[config.mk]
export PLATFORM = ihp-sg13g2
export DESIGN_NAME = sipo_deserializer
export DESIGN_NICKNAME = d
export VERILOG_FILES = /design/src/rtl/deser_pkg.sv /design/src/rtl/deser_shift_reg.sv /design/src/rtl/sipo_deserializer.sv
export SDC_FILE = /design/constraint.sdc
export NUM_CORES = 1
export LEC_CHECK = 0
export BUFFER_PORTS_ARGS = -buffer_cell sg13g2_buf_1
export CAP_MARGIN = 0
export CORE_AREA = 17 17 80 83
export CTS_CLUSTER_SIZE = 6
export DETAILED_ROUTE_END_ITERATION = 10
export DIE_AREA = 0 0 97 100
export PLACE_DENSITY = 0.69
export SETUP_SLACK_MARGIN = 0.15
export SYNTH_ARGS = -nofsm -noshare
export SYNTH_HDL_FRONTEND = slang
export SYNTH_SLANG_ARGS = --single-unit
[constraint.sdc]
create_clock -name clk -period 1.2 [get_ports clk]
set_input_delay 0.12 -clock clk [delete_from_list [all_inputs] [get_ports clk]]
set_output_delay 0.12 -clock clk [all_outputs]
set_load 0.02 [all_outputs]
[src/rtl/deser_pkg.sv]
// Shared types and helpers for the serial-in/parallel-out deserializer.
package deser_pkg;

    typedef enum logic {HOLD_EMPTY, HOLD_FULL} hold_state_t;

    // Bits needed to count from 0 up to and including w.
    function automatic int cnt_width(input int w);
        return $clog2(w + 1);
    endfunction

endpackage

[src/rtl/deser_shift_reg.sv]
// Serial shift register with bit counter. It flags the edge that completes a word
// and presents the whole word, including that final bit, on the same cycle.
module deser_shift_reg
    import deser_pkg::*;
#(
    parameter int WIDTH     = 8,
    parameter int MSB_FIRST = 1
) (
    input  logic                           clk,
    input  logic                           async_reset,
    input  logic                           serial_in,
    input  logic                           shift_en,
    input  logic                           flush,
    output logic [WIDTH-1:0]               word,
    output logic                           word_done,
    output logic [cnt_width(WIDTH)-1:0]    bit_count
);

    localparam int            CW   = cnt_width(WIDTH);
    localparam logic [CW-1:0] LAST = CW'(WIDTH - 1);

    logic [WIDTH-1:0] r_shift;
    logic [CW-1:0]    r_count;
    logic [WIDTH-1:0] w_shift_next;
    logic             w_shift;

    generate
        if (MSB_FIRST != 0) begin : g_msb_first
            assign w_shift_next = {r_shift[WIDTH-2:0], serial_in};
        end else begin : g_lsb_first
            assign w_shift_next = {serial_in, r_shift[WIDTH-1:1]};
        end
    endgenerate

    // Flush wins over shift_en, so a flushed bit can never complete a word.
    assign w_shift   = shift_en & ~flush;
    assign word_done = w_shift & (r_count == LAST);
    assign word      = w_shift_next;
    assign bit_count = r_count;

    always_ff @(posedge clk or posedge async_reset) begin
        if (async_reset) begin
            r_shift <= '0;
            r_count <= '0;
        end else if (flush) begin
            r_shift <= '0;
            r_count <= '0;
        end else if (w_shift) begin
            if (word_done) begin
                r_shift <= '0;
                r_count <= '0;
            end else begin
                r_shift <= w_shift_next;
                r_count <= r_count + CW'(1);
            end
        end
    end

endmodule

[src/rtl/sipo_deserializer.sv]
// Deserializer top: shift register feeding a one-deep holding register offered
// over valid/ready; words completed while the holder is blocked are dropped.
module sipo_deserializer
    import deser_pkg::*;
#(
    parameter int WIDTH     = 8,
    parameter int MSB_FIRST = 1
) (
    input  logic                           clk,
    input  logic                           async_reset,
    input  logic                           serial_in,
    input  logic                           shift_en,
    input  logic                           flush,
    output logic [WIDTH-1:0]               data_out,
    output logic                           data_valid,
    input  logic                           data_ready,
    output logic [cnt_width(WIDTH)-1:0]    bit_count,
    output logic                           overrun
);

    logic [WIDTH-1:0] w_word;
    logic             w_word_done;
    hold_state_t      r_state;
    hold_state_t      w_state_next;
    logic             w_load;
    logic             w_drop;
    logic [WIDTH-1:0] r_data;
    logic             r_overrun;

    deser_shift_reg #(
        .WIDTH     (WIDTH),
        .MSB_FIRST (MSB_FIRST)
    ) u_shift (
        .clk         (clk),
        .async_reset (async_reset),
        .serial_in   (serial_in),
        .shift_en    (shift_en),
        .flush       (flush),
        .word        (w_word),
        .word_done   (w_word_done),
        .bit_count   (bit_count)
    );

    always_ff @(posedge clk or posedge async_reset) begin
        if (async_reset) begin
            r_state <= HOLD_EMPTY;
        end else begin
            r_state <= w_state_next;
        end
    end

    always_comb begin
        w_state_next = r_state;
        w_load       = 1'b0;
        w_drop       = 1'b0;
        case (r_state)
            HOLD_EMPTY: begin
                if (w_word_done) begin
                    w_state_next = HOLD_FULL;
                    w_load       = 1'b1;
                end
            end
            HOLD_FULL: begin
                if (w_word_done) begin
                    // Consumer taking the old word frees the slot for the new one.
                    w_load = data_ready;
                    w_drop = ~data_ready;
                end else if (data_ready) begin
                    w_state_next = HOLD_EMPTY;
                end
            end
            default: w_state_next = HOLD_EMPTY;
        endcase
    end

    always_ff @(posedge clk or posedge async_reset) begin
        if (async_reset) begin
            r_data    <= '0;
            r_overrun <= 1'b0;
        end else begin
            if (w_load) begin
                r_data <= w_word;
            end
            if (flush) begin
                r_overrun <= 1'b0;
            end else if (w_drop) begin
                r_overrun <= 1'b1;
            end
        end
    end

    assign data_out   = r_data;
    assign data_valid = (r_state == HOLD_FULL);
    assign overrun    = r_overrun;

endmodule

# Word level (Yosys, flattened, before mapping)
# Index checks and enable logic that the tools add are counted.
[totals] register_bits=21 output_inout_bits=14
[classes] add_sub_neg=1 eq_ne=1 n_mux=16 bitwise_logic=5 n_reduce_logical=2
[ops] operator="two-way mux 7 bit" count=3
[ops] operator="two-way mux 4 bit" count=3
[ops] operator="two-way mux 1 bit" count=8
[ops] operator="adder 4 x 1 -> 4 bit, second input constant" count=1
[ops] operator="equality test 4 x 3 -> 1 bit, second input constant" count=1
[ops] operator="one-hot mux 1 bit (2 select lines)" count=2
[ops] operator="nonzero test 2 bit" count=2
[ops] operator="NOT 1 bit" count=3
[ops] operator="bitwise AND 1 bit" count=2

# Logic depth before layout (Yosys ltp)
# Gate-level depths: netlist of run 1.
[depth] word_depth=7 depth_mapped=3

# By module
# A second synthesis of run 1 with hierarchy kept.
[unflattened] hier_cells=76 area_unflattened_um2=1560.4
[modules_own_cells] module="deser_shift_reg" instances=1 cells_per_inst=51 area_per_inst_um2=860.0 seq_area_each_um2=538.9
[modules_own_cells] module="sipo_deserializer" instances=1 cells_per_inst=25 area_per_inst_um2=700.4 seq_area_each_um2=489.9

# Worst setup path before layout of run 1
# OpenSTA, ideal clock, no wires.
[synth_path] path_kind="reg2reg" from="register u_shift.r_count[0] (netlist: u_shift.bit_count[0])" to="register r_data[0] (netlist: data_out[0])" setup_ps=122 t_arrival_ps=1011 path_slack_ps=67 stages_incl_launch_ff=4 path_buffers=0 cell_sequence="dfrbpq_1 -> nand3_1 -> nor4_2 -> mux2_1"
[synth_between] elab_chain_cells=4
[synth_rtl] element="start, declared" line="deser_shift_reg.sv:23" text="logic [CW-1:0] r_count;"
[synth_rtl] element="start signal, assigned" line="deser_shift_reg.sv:54" text="r_count <= r_count + CW'(1);"
[synth_rtl] element="equality test 4 x 3 -> 1 bit (*)" line="deser_shift_reg.sv:37" text="assign word_done = w_shift & (r_count == LAST);"
[synth_rtl] element="bitwise AND 1 bit (*)" line="deser_shift_reg.sv:37"
[synth_rtl] element="two-way mux 1 bit, on equally long branches" line="sipo_deserializer.sv:64, sipo_deserializer.sv:58"
[synth_rtl] element="one-hot mux 1 bit (2 select lines) (*)" line="sipo_deserializer.sv:56" text="case (r_state)"
[synth_rtl] element="end signal, assigned" line="sipo_deserializer.sv:82" text="r_data <= w_word;"
[synth_rtl] element="end, declared" line="sipo_deserializer.sv:27" text="logic [WIDTH-1:0] r_data;"
# Every way passes the cells marked *; elsewhere a longest branch is shown, timed or not.
# A chain may end at the register's enable or synchronous reset.

# Worst setup path after layout of run 1
# Ends and elaborated chain as after synthesis.

==> impl_metrics.ini, run 1 <==
[run_status]
status = finished, final reports clean

[route]
drt-initial-drc-count = 38
drc_errors = 0
first_pass_iters = 4
viasPerCell = 5.36
vias = 574
totalWireLength_um = 2290
postRouteAntennaNets = 0
wl_per_cell_um = 21.4

[sta]
drv_fanout = 0
max-slew-margin-rel_pct = 88.6
period_needed_ns = 0.955
clock.fmax_mhz = 1050
rsz0062_at_grt = false
tns_ns = 0
finalClockSkew_ns = 0.00430
setup_viol = 0
final-hold-violation-count = 0
hold_ws_ns = 0.117
worst_pin_slew_ns = 0.286
period_share_pct = 79.6
final_max_slew_viol_count = 0

[floorplan]
die_y_um = 100
tap_cells = 0
start_util_pct = 41.7
die_w_um = 97
num_rows = 16
io_pins = 20
dieArea_um2 = 9700
core-area_um2 = 3770

[finish]
drive_gt1_share_pct = 11.2
design_area_um2 = 1820
final_cell_mix = buf_1 (23), dfrbpq_1 (18), inv_1 (13)
nets = 112
antenna_cells = 0
fin_util_pct = 48.1
final_common_cell = buf_1
syn2layout_area_growth_pct = 15.5

[yosys]
synthesis.area_um2 = 1570
synthTopCellsByArea = dfrbpq_1 (65%), mux2_1 (9.2%), o21ai_1 (4.6%)
postSynthCellCount = 75
synthXorXnorAreaFrac_pct = 2.77
synth_compound_area_share_pct = 5.77
synth_top_cell_by_area = dfrbpq_1
synth_seq_cells = 21
synth_mux_area_share_pct = 9.23
synth_area_per_cell_um2 = 21.0
synthSimpleGateAreaFrac_pct = 13.4
ys_warn_count = 1
ys_types = 16
netlist.area_leader.share_pct = 65.4
syn_nets = 81
synth-seq-area-share_pct = 65.4
synth_comb_area_leader = simple AND/OR/NAND/NOR gates

[worst_setup_path]
crit_required_ns = 1.27
worstSetupStartpointType = flop
arrival_ns = 1.03
endpoint = data_out[0]
end_kind = flop
critPathKind = flop to flop
worstSetupStartpoint = u_shift.bit_count[0]
reg2regPathDepth = 4
regToRegStartpoint = u_shift.bit_count[0]
regToRegSetupSlack_ns = 0.25
reg2reg_to = data_out[0]
worst-path-max-fanout = 8

[worst_hold_path]
min_path_type = primary input to flop
hold-path-cell-count = 3
hold_start = serial_in

[global_routing]
grt_first_pass_wirelength_um = 4120
grt-ovfl-total = 0
antenna_found_initial = 0
grt_util_all_layers_pct = 4.01
grt_start_max_net_pins = 9
grt_pass1_vias = 645

[cts]
insertion_delay_ns = 0.19
cts.htree.levels = 2
cts_resized = 0
cts_max_path_buffers = 2
numCtsBuffers = 5
cts_sinks = 21
ctsHoldBuffers = 0
root_buffer = buf_2
cts_setup_buffers = 0
path_clk_slew_ns = 0.06
cts_tree = done

[placement]
dpl-instance-area_um2 = 1750
finalWeightedCongestion = 0.492
detailed_place_hpwl_um = 1820
io_buffer_count = 19

[pwr]
powerDensity_nw_per_um2 = 682
ir_drop_mv = 3.78
p_leak_nw = 128

[job]
drv_cap = 0
[routing by layer]
metal | GRT usage [%] | vias to the layer above | routed length, um
Metal5 | 0 | - | 0
Metal4 | 0 | 0 | 5
Metal2 | 10.4 | 246 | 1230
Metal3 | 6.23 | 2 | 1050
Metal1 | - | 326 | -
[cell usage after synthesis]
| cell | count |
|---|---|
| and3_2 | 1 |
| nor4_2 | 1 |
| mux2_1 | 8 |
| nor2_1 | 4 |
| nand3_1 | 3 |
| inv_1 | 10 |
| xnor2_1 | 1 |
| nand2b_2 | 1 |
| xor2_1 | 2 |
| o21ai_1 | 8 |
| a21oi_1 | 2 |
| nor2b_1 | 2 |
| nand2_1 | 8 |
| nand4_1 | 1 |
| dfrbpq_1 | 21 |
| nand2b_1 | 2 |
[worst max-delay path, cell delays in order (launching register included)]
cell	delay, ns
dfrbpq_2	0.23
nand3_1	0.12
nor4_2	0.13
buf_2	0.18
mux2_1	0.18
[cell type report]
class                   count  area [um^2]
clock buffers               5         45.4
multi-input cells          44          490
repair buffers             24          176
fillers                   227         1960
clock inverters             3         16.3
flip-flops and latches     21         1030
inverters                  10         54.4
[sequential cells by signal, summed over array words and instances, names as in the netlist]
register           flops
data_out               8
u_shift.r_shift        7
u_shift.bit_count      4
data_valid             1
overrun                1
[logic make-up after synthesis]
logic type      Yosys count
simple gates             23
xor+xnor                  3
mux                       8
flops                    21
buf+inv                  10
compound gates           10
[where the power goes]
part / internal, W / total (W) / switching (W)
Combinational: 0.0000160 / 0.0000459 / 0.0000299
Clock: 0.0000906 / 0.000230 / 0.000140
Sequential: 0.000955 / 0.000963 / 0.00000769
Total: 0.00106 / 0.00124 / 0.000177
[worst min-delay path by stage]
stage,to,slack [ns]
5_1_grt,data_out[0],0.12
2_1_floorplan,overrun,0.17
4_1_cts,u_shift.r_shift[0],0.11
3_3_place_gp,u_shift.r_shift[6],0.28
6_report,u_shift.r_shift[0],0.12
3_5_place_dp,u_shift.r_shift[4],0.29
[through the flow]
stage	setup slack (ns)	cells	total power [W]
2_1_floorplan	0.144	75	0.00101
3_3_place_gp	0.227	99	0.00103
3_5_place_dp	0.199	99	0.00103
4_1_cts	0.226	107	0.00125
5_1_grt	0.161	107	0.00128
6_report	0.245	107	0.00124
Power figures use the tool's default switching activity.
==> run 2, diff against run 1 <==
--- a/config.mk
+++ b/config.mk
@@ -11,7 +11,7 @@
 export CTS_CLUSTER_SIZE = 6
 export DETAILED_ROUTE_END_ITERATION = 10
 export DIE_AREA = 0 0 97 100
-export PLACE_DENSITY = 0.69
+export PLACE_DENSITY = 0.72
 export SETUP_SLACK_MARGIN = 0.15
 export SYNTH_ARGS = -nofsm -noshare
 export SYNTH_HDL_FRONTEND = slang
==> constraint.sdc (replaced) <==
create_clock -name clk -period 0.8 [get_ports clk]
set_input_delay 0.08 -clock clk [delete_from_list [all_inputs] [get_ports clk]]
set_output_delay 0.08 -clock clk [all_outputs]
set_load 0.02 [all_outputs]
==> run 2 against run 1 <==
Compared with the run above: the run now ends with setup timing unresolved; total power is 56% higher; clock-buffer cell count stayed put; register-to-register slack worse by 0.33 ns; first-iteration DRC count is 16% higher; sequential power is 50% higher; global-route usage is 0.37 points higher; die area stayed put; critical path type unchanged; critical endpoint unchanged.
==> impl_metrics.ini, run 2 (synthesized netlist as in run 1, its figures left out) <==
[placement]
dp.cells = 111
finalWeightedCongestion = 0.520
io_buffer_count = 19
dpl-instance-area_um2 = 1890
detailed_place_hpwl_um = 1940

[cts]
path_clk_slew_ns = 0.07
cts_max_path_buffers = 2
root_buffer = buf_2
insertion_delay_ns = 0.20
cts_tree = done
ctsHoldBuffers = 0
cts_sinks = 21
cts.htree.levels = 2
numCtsBuffers = 5

[worst_setup_path]
regToRegStartpoint = u_shift.bit_count[1]
end_kind = flop
max_stage_delay_ns = 0.20
arrival_ns = 0.97
crit_required_ns = 0.88
cp_top_family = simple AND/OR/NAND/NOR gates
endpoint = data_out[0]
reg2regPathDepth = 4
crit_cells = 4
critPathKind = flop to flop
regToRegSetupSlack_ns = -0.09
worstSetupStartpoint = u_shift.bit_count[1]
crit_buf_inv = 1
worstPathCellList = nand3_1 -> nor4_2 -> buf_8 -> mux2_1
crit_slowest_cell = dfrbpq_2
worst-path-max-fanout = 8
reg2reg_to = data_out[0]
worstSetupStartpointType = flop

[floorplan]
core-area_um2 = 3770
dieArea_um2 = 9700
num_rows = 16
tap_cells = 0
die_y_um = 100
start_util_pct = 41.7
die_w_um = 97
io_pins = 20

[finish]
syn2layout_area_growth_pct = 32.2
final_cell_mix = buf_1 (18), dfrbpq_1 (15), buf_2 (14), inv_1 (13)
seq_area_um2 = 1040
final_cells = 120
nets = 125
num-fill-cells = 204
design_area_um2 = 2080
drive_gt1_share_pct = 28.3
final_common_cell = buf_1
largest_reg_flops = 8
antenna_cells = 0
multiInputGateArea_um2 = 494

[sta]
final-hold-violation-count = 0
worst_pin_slew_ns = 0.158
rsz0062_at_grt = true
period_needed_ns = 0.887
drv_fanout = 0
max-slew-margin-rel_pct = 93.7
finalWorstSetupSlack_ns = -0.0869
setup_viol = 16
period_share_pct = 111
finalClockSkew_ns = 0.00748
clock.fmax_mhz = 1130
final_max_slew_viol_count = 0

[route]
viasPerCell = 5.08
totalWireLength_um = 2610
wl_per_cell_um = 21.7
postRouteAntennaNets = 0
drc_errors = 0
first_pass_iters = 4
vias = 610
drt-initial-drc-count = 44

[run_status]
status = complete, but fails checks
violations = setup timing

[global_routing]
antenna_found_initial = 0
grt_util_all_layers_pct = 4.38
grt_pass1_vias = 653
grt_first_pass_wirelength_um = 4260
grt-ovfl-total = 0
grt_start_max_net_pins = 9

[pwr]
p_comb_share_pct = 6.6
ir_drop_mv = 5.38
p_seq_share_pct = 74.6
finalPower_w = 0.00193
p_int_w = 0.00163
powerDensity_nw_per_um2 = 928
p_leak_nw = 120
swShare_pct = 15.3
clockPowerShare_pct = 18.8
p_sw_w = 0.000295

[worst_hold_path]
min_path_type = primary input to flop

[job]
drv_cap = 0
-- run 2: worst min path at each step --
| stage | slack (ns) | from | to | depth (start not counted) |
|---|---|---|---|---|
| finish | 0.06 | serial_in | u_shift.r_shift[0] | 3 |
| CTS | 0.05 | serial_in | u_shift.r_shift[0] | 3 |
| global route | 0.04 | serial_in | u_shift.r_shift[0] | 3 |
| floorplan | 0.13 | flush | overrun | 1 |
| global placement | 0.27 | serial_in | u_shift.r_shift[0] | 3 |
| detailed placement | 0.27 | serial_in | u_shift.r_shift[0] | 3 |
-- run 2: cell type report --
| cell class | count | share of cell area, % |
|---|---|---|
| flip-flops and latches | 21 | 50.0 |
| multi-input cells | 44 | 23.7 |
| repair buffers | 37 | 20.7 |
| inverters | 10 | 2.62 |
| clock buffers | 5 | 2.18 |
| clock inverters | 3 | 0.785 |
-- run 2: what timing repair did --
action / in CTS / in global routing
pin swaps: 1 / 0
setup buffers: 1 / 0
resized for setup: 12 / 10
endpoints found under the setup margin: 24 / 31
-- run 2: per-stage QoR --
step	util, %	hold slack, ns	TNS (ns)	setup slack [ns]
after floorplan	-	0.133	-2.20	-0.256
after global placement	50.1	0.273	-0.362	-0.0520
after detailed placement	50.1	0.274	-0.576	-0.0663
after CTS	54.2	0.0512	-0.885	-0.0917
after global routing	55.1	0.0367	-1.92	-0.157
final	55.1	0.0608	-0.836	-0.0869
-- run 2: routing by layer --
metal   global-route usage [%]  routed length (um)  share of wire (%)  vias up
Metal1                       -                   -                  -      352
Metal2                    11.8                1430                 55      248
Metal3                    6.53                1150                 44       10
Metal4                       0                  33                1.3        0
Metal5                       0                   0                  0        -
-- run 2: power groups by stage --
stage	clock, W	combinational [W]	sequential, W
CTS	0.000381	0.000125	0.00144
global placement	0	0.0000926	0.00146
global route	0.000425	0.000139	0.00143
floorplan	0	0.0000337	0.00147
detailed placement	0	0.0000945	0.00146
finish	0.000363	0.000127	0.00144
-- run 2: worst reg2reg max path: cells and delay by family (launching register included) --
family / cells / stage delay (ns)
and+or+nand+nor: 2 / 0.28
DFF: 1 / 0.20
muxes: 1 / 0.17
buffers and inverters: 1 / 0.13
==> run 3, diff against run 2 <==
--- a/config.mk
+++ b/config.mk
@@ -13,6 +13,7 @@
 export DIE_AREA = 0 0 97 100
 export PLACE_DENSITY = 0.72
 export SETUP_SLACK_MARGIN = 0.15
+export SKIP_LAST_GASP = 1
 export SYNTH_ARGS = -nofsm -noshare
 export SYNTH_HDL_FRONTEND = slang
 export SYNTH_SLANG_ARGS = --single-unit
==> run 3 against run 2 <==
Compared with the run above: the run still ends with setup timing unresolved; setup slack about the same; maximum frequency about the same; critical path depth unchanged; final area down 0.70%; non-clock buffer count unchanged; hold slack about the same.
==> impl_metrics.ini, run 3 (synthesized netlist as in run 1, its figures left out) <==
[finish]
final_cells = 120
fin_util_pct = 54.7
nets = 125
final_cell_mix = buf_1 (18), buf_2 (15), dfrbpq_1 (15), inv_1 (13)
antenna_cells = 0
largest_reg_flops = 8
num-fill-cells = 204
syn2layout_area_growth_pct = 31.3
drive_gt1_share_pct = 28.3
final_common_cell = buf_1

[global_routing]
grt_first_pass_wirelength_um = 4200
grt_pass1_vias = 651
antenna_found_initial = 0
grt_start_max_net_pins = 9
grt-ovfl-total = 0
grt_util_all_layers_pct = 4.31

[route]
drt-initial-drc-count = 44
wl_metal2_um = 1400
dr_wl_metal4_um = 31
wl_per_cell_um = 21.5
drc_errors = 0
viasPerCell = 5.07
postRouteAntennaNets = 0
vias = 608
first_pass_iters = 4
totalWireLength_um = 2580
metal3_length_um = 1140

[pwr]
powerDensity_nw_per_um2 = 933
p_leak_nw = 120
swShare_pct = 15.3
p_comb_share_pct = 6.5
clockPowerShare_pct = 18.8
p_int_w = 0.00163
p_seq_share_pct = 74.6
p_sw_w = 0.000294
ir_drop_mv = 5.68

[run_status]
violations = setup timing
status = complete, but fails checks

[floorplan]
dieArea_um2 = 9700
core-area_um2 = 3770
tap_cells = 0
num_rows = 16
die_w_um = 97
start_util_pct = 41.7
die_y_um = 100
io_pins = 20

[sta]
final_max_slew_viol_count = 0
drv_fanout = 0
finalWorstSetupSlack_ns = -0.0870
setup_viol = 16
rsz0062_at_grt = true
period_needed_ns = 0.887
worst_pin_slew_ns = 0.156
period_share_pct = 111
final-hold-violation-count = 0
max-slew-margin-rel_pct = 93.8
finalClockSkew_ns = 0.00746
clock.fmax_mhz = 1130

[cts]
cts_sinks = 21
root_buffer = buf_2
numCtsBuffers = 5
path_clk_slew_ns = 0.07
ctsHoldBuffers = 0
cts.htree.levels = 2
cts_max_path_buffers = 2
cts_tree = done
insertion_delay_ns = 0.20

[placement]
detailed_place_hpwl_um = 1940
io_buffer_count = 19
finalWeightedCongestion = 0.520
dp.cells = 111

[worst_setup_path]
regToRegSetupSlack_ns = -0.09
worstSetupStartpoint = u_shift.bit_count[1]
crit_slowest_cell = dfrbpq_2
crit_required_ns = 0.88
worst-path-max-fanout = 8
worstSetupStartpointType = flop
critPathKind = flop to flop
worstPathCellList = nand3_1 -> nor4_2 -> buf_8 -> mux2_1
max_stage_delay_ns = 0.20
regToRegStartpoint = u_shift.bit_count[1]
end_kind = flop
arrival_ns = 0.97

[worst_hold_path]
hold_start = serial_in
min_path_type = primary input to flop

[job]
drv_cap = 0
run 3: final timing paths:
kind	end	cells past startpoint
worst max-delay path	data_out[0]	4
worst min-delay path	u_shift.r_shift[0]	3
worst max register to register	data_out[0]	4
worst min register to register	u_shift.r_shift[3]	2
max in group asynchronous	u_shift.r_shift[6]	3
min in group asynchronous	u_shift.r_shift[0]	2
run 3: repair_timing:
item                       CTS  global route
gates cloned                 0             0
setup buffers                1             0
pin swaps                    1             0
resized for setup           11            10
setup endpoints to repair   24            31
run 3: power groups by stage:
stage	combinational [W]	clock, W	sequential [W]
2_1_floorplan	0.0000337	0	0.00147
3_3_place_gp	0.0000926	0	0.00146
3_5_place_dp	0.0000945	0	0.00146
4_1_cts	0.000123	0.000381	0.00144
5_1_grt	0.000137	0.000425	0.00143
6_report	0.000125	0.000363	0.00144
run 3: cell type report:
class	count	area [um^2]	area share (%)
clock inverter	3	16.3	0.791
timing repair buffer	37	415	20.1
clock buffer	5	45.4	2.20
sequential	21	1040	50.4
multi-input combinational	44	494	23.9
inverter	10	54.4	2.64
run 3: through the flow:
step,cell area (um^2),TNS (ns),worst slack (ns),hold WS [ns],power [W]
floorplan,1580,-2.20,-0.256,0.133,0.00151
global placement,1890,-0.362,-0.0520,0.273,0.00156
detailed placement,1890,-0.576,-0.0663,0.274,0.00156
CTS,2030,-0.885,-0.0917,0.0512,0.00194
global route,2060,-1.92,-0.157,0.0367,0.00200
finish,2060,-0.838,-0.0870,0.0609,0.00193
run 3: critical path: cells and delay by family, from the launching register on:
kind / cells / cell delay (ns)
simple gates: 2 / 0.28
flops: 1 / 0.20
mux: 1 / 0.17
buf+inv: 1 / 0.13
run 3: per-layer routing:
metal   global-route usage, %  share of wire, %
Metal5                      0                 0
Metal4                      0               1.2
Metal3                   6.46                44
Metal2                   11.6                54
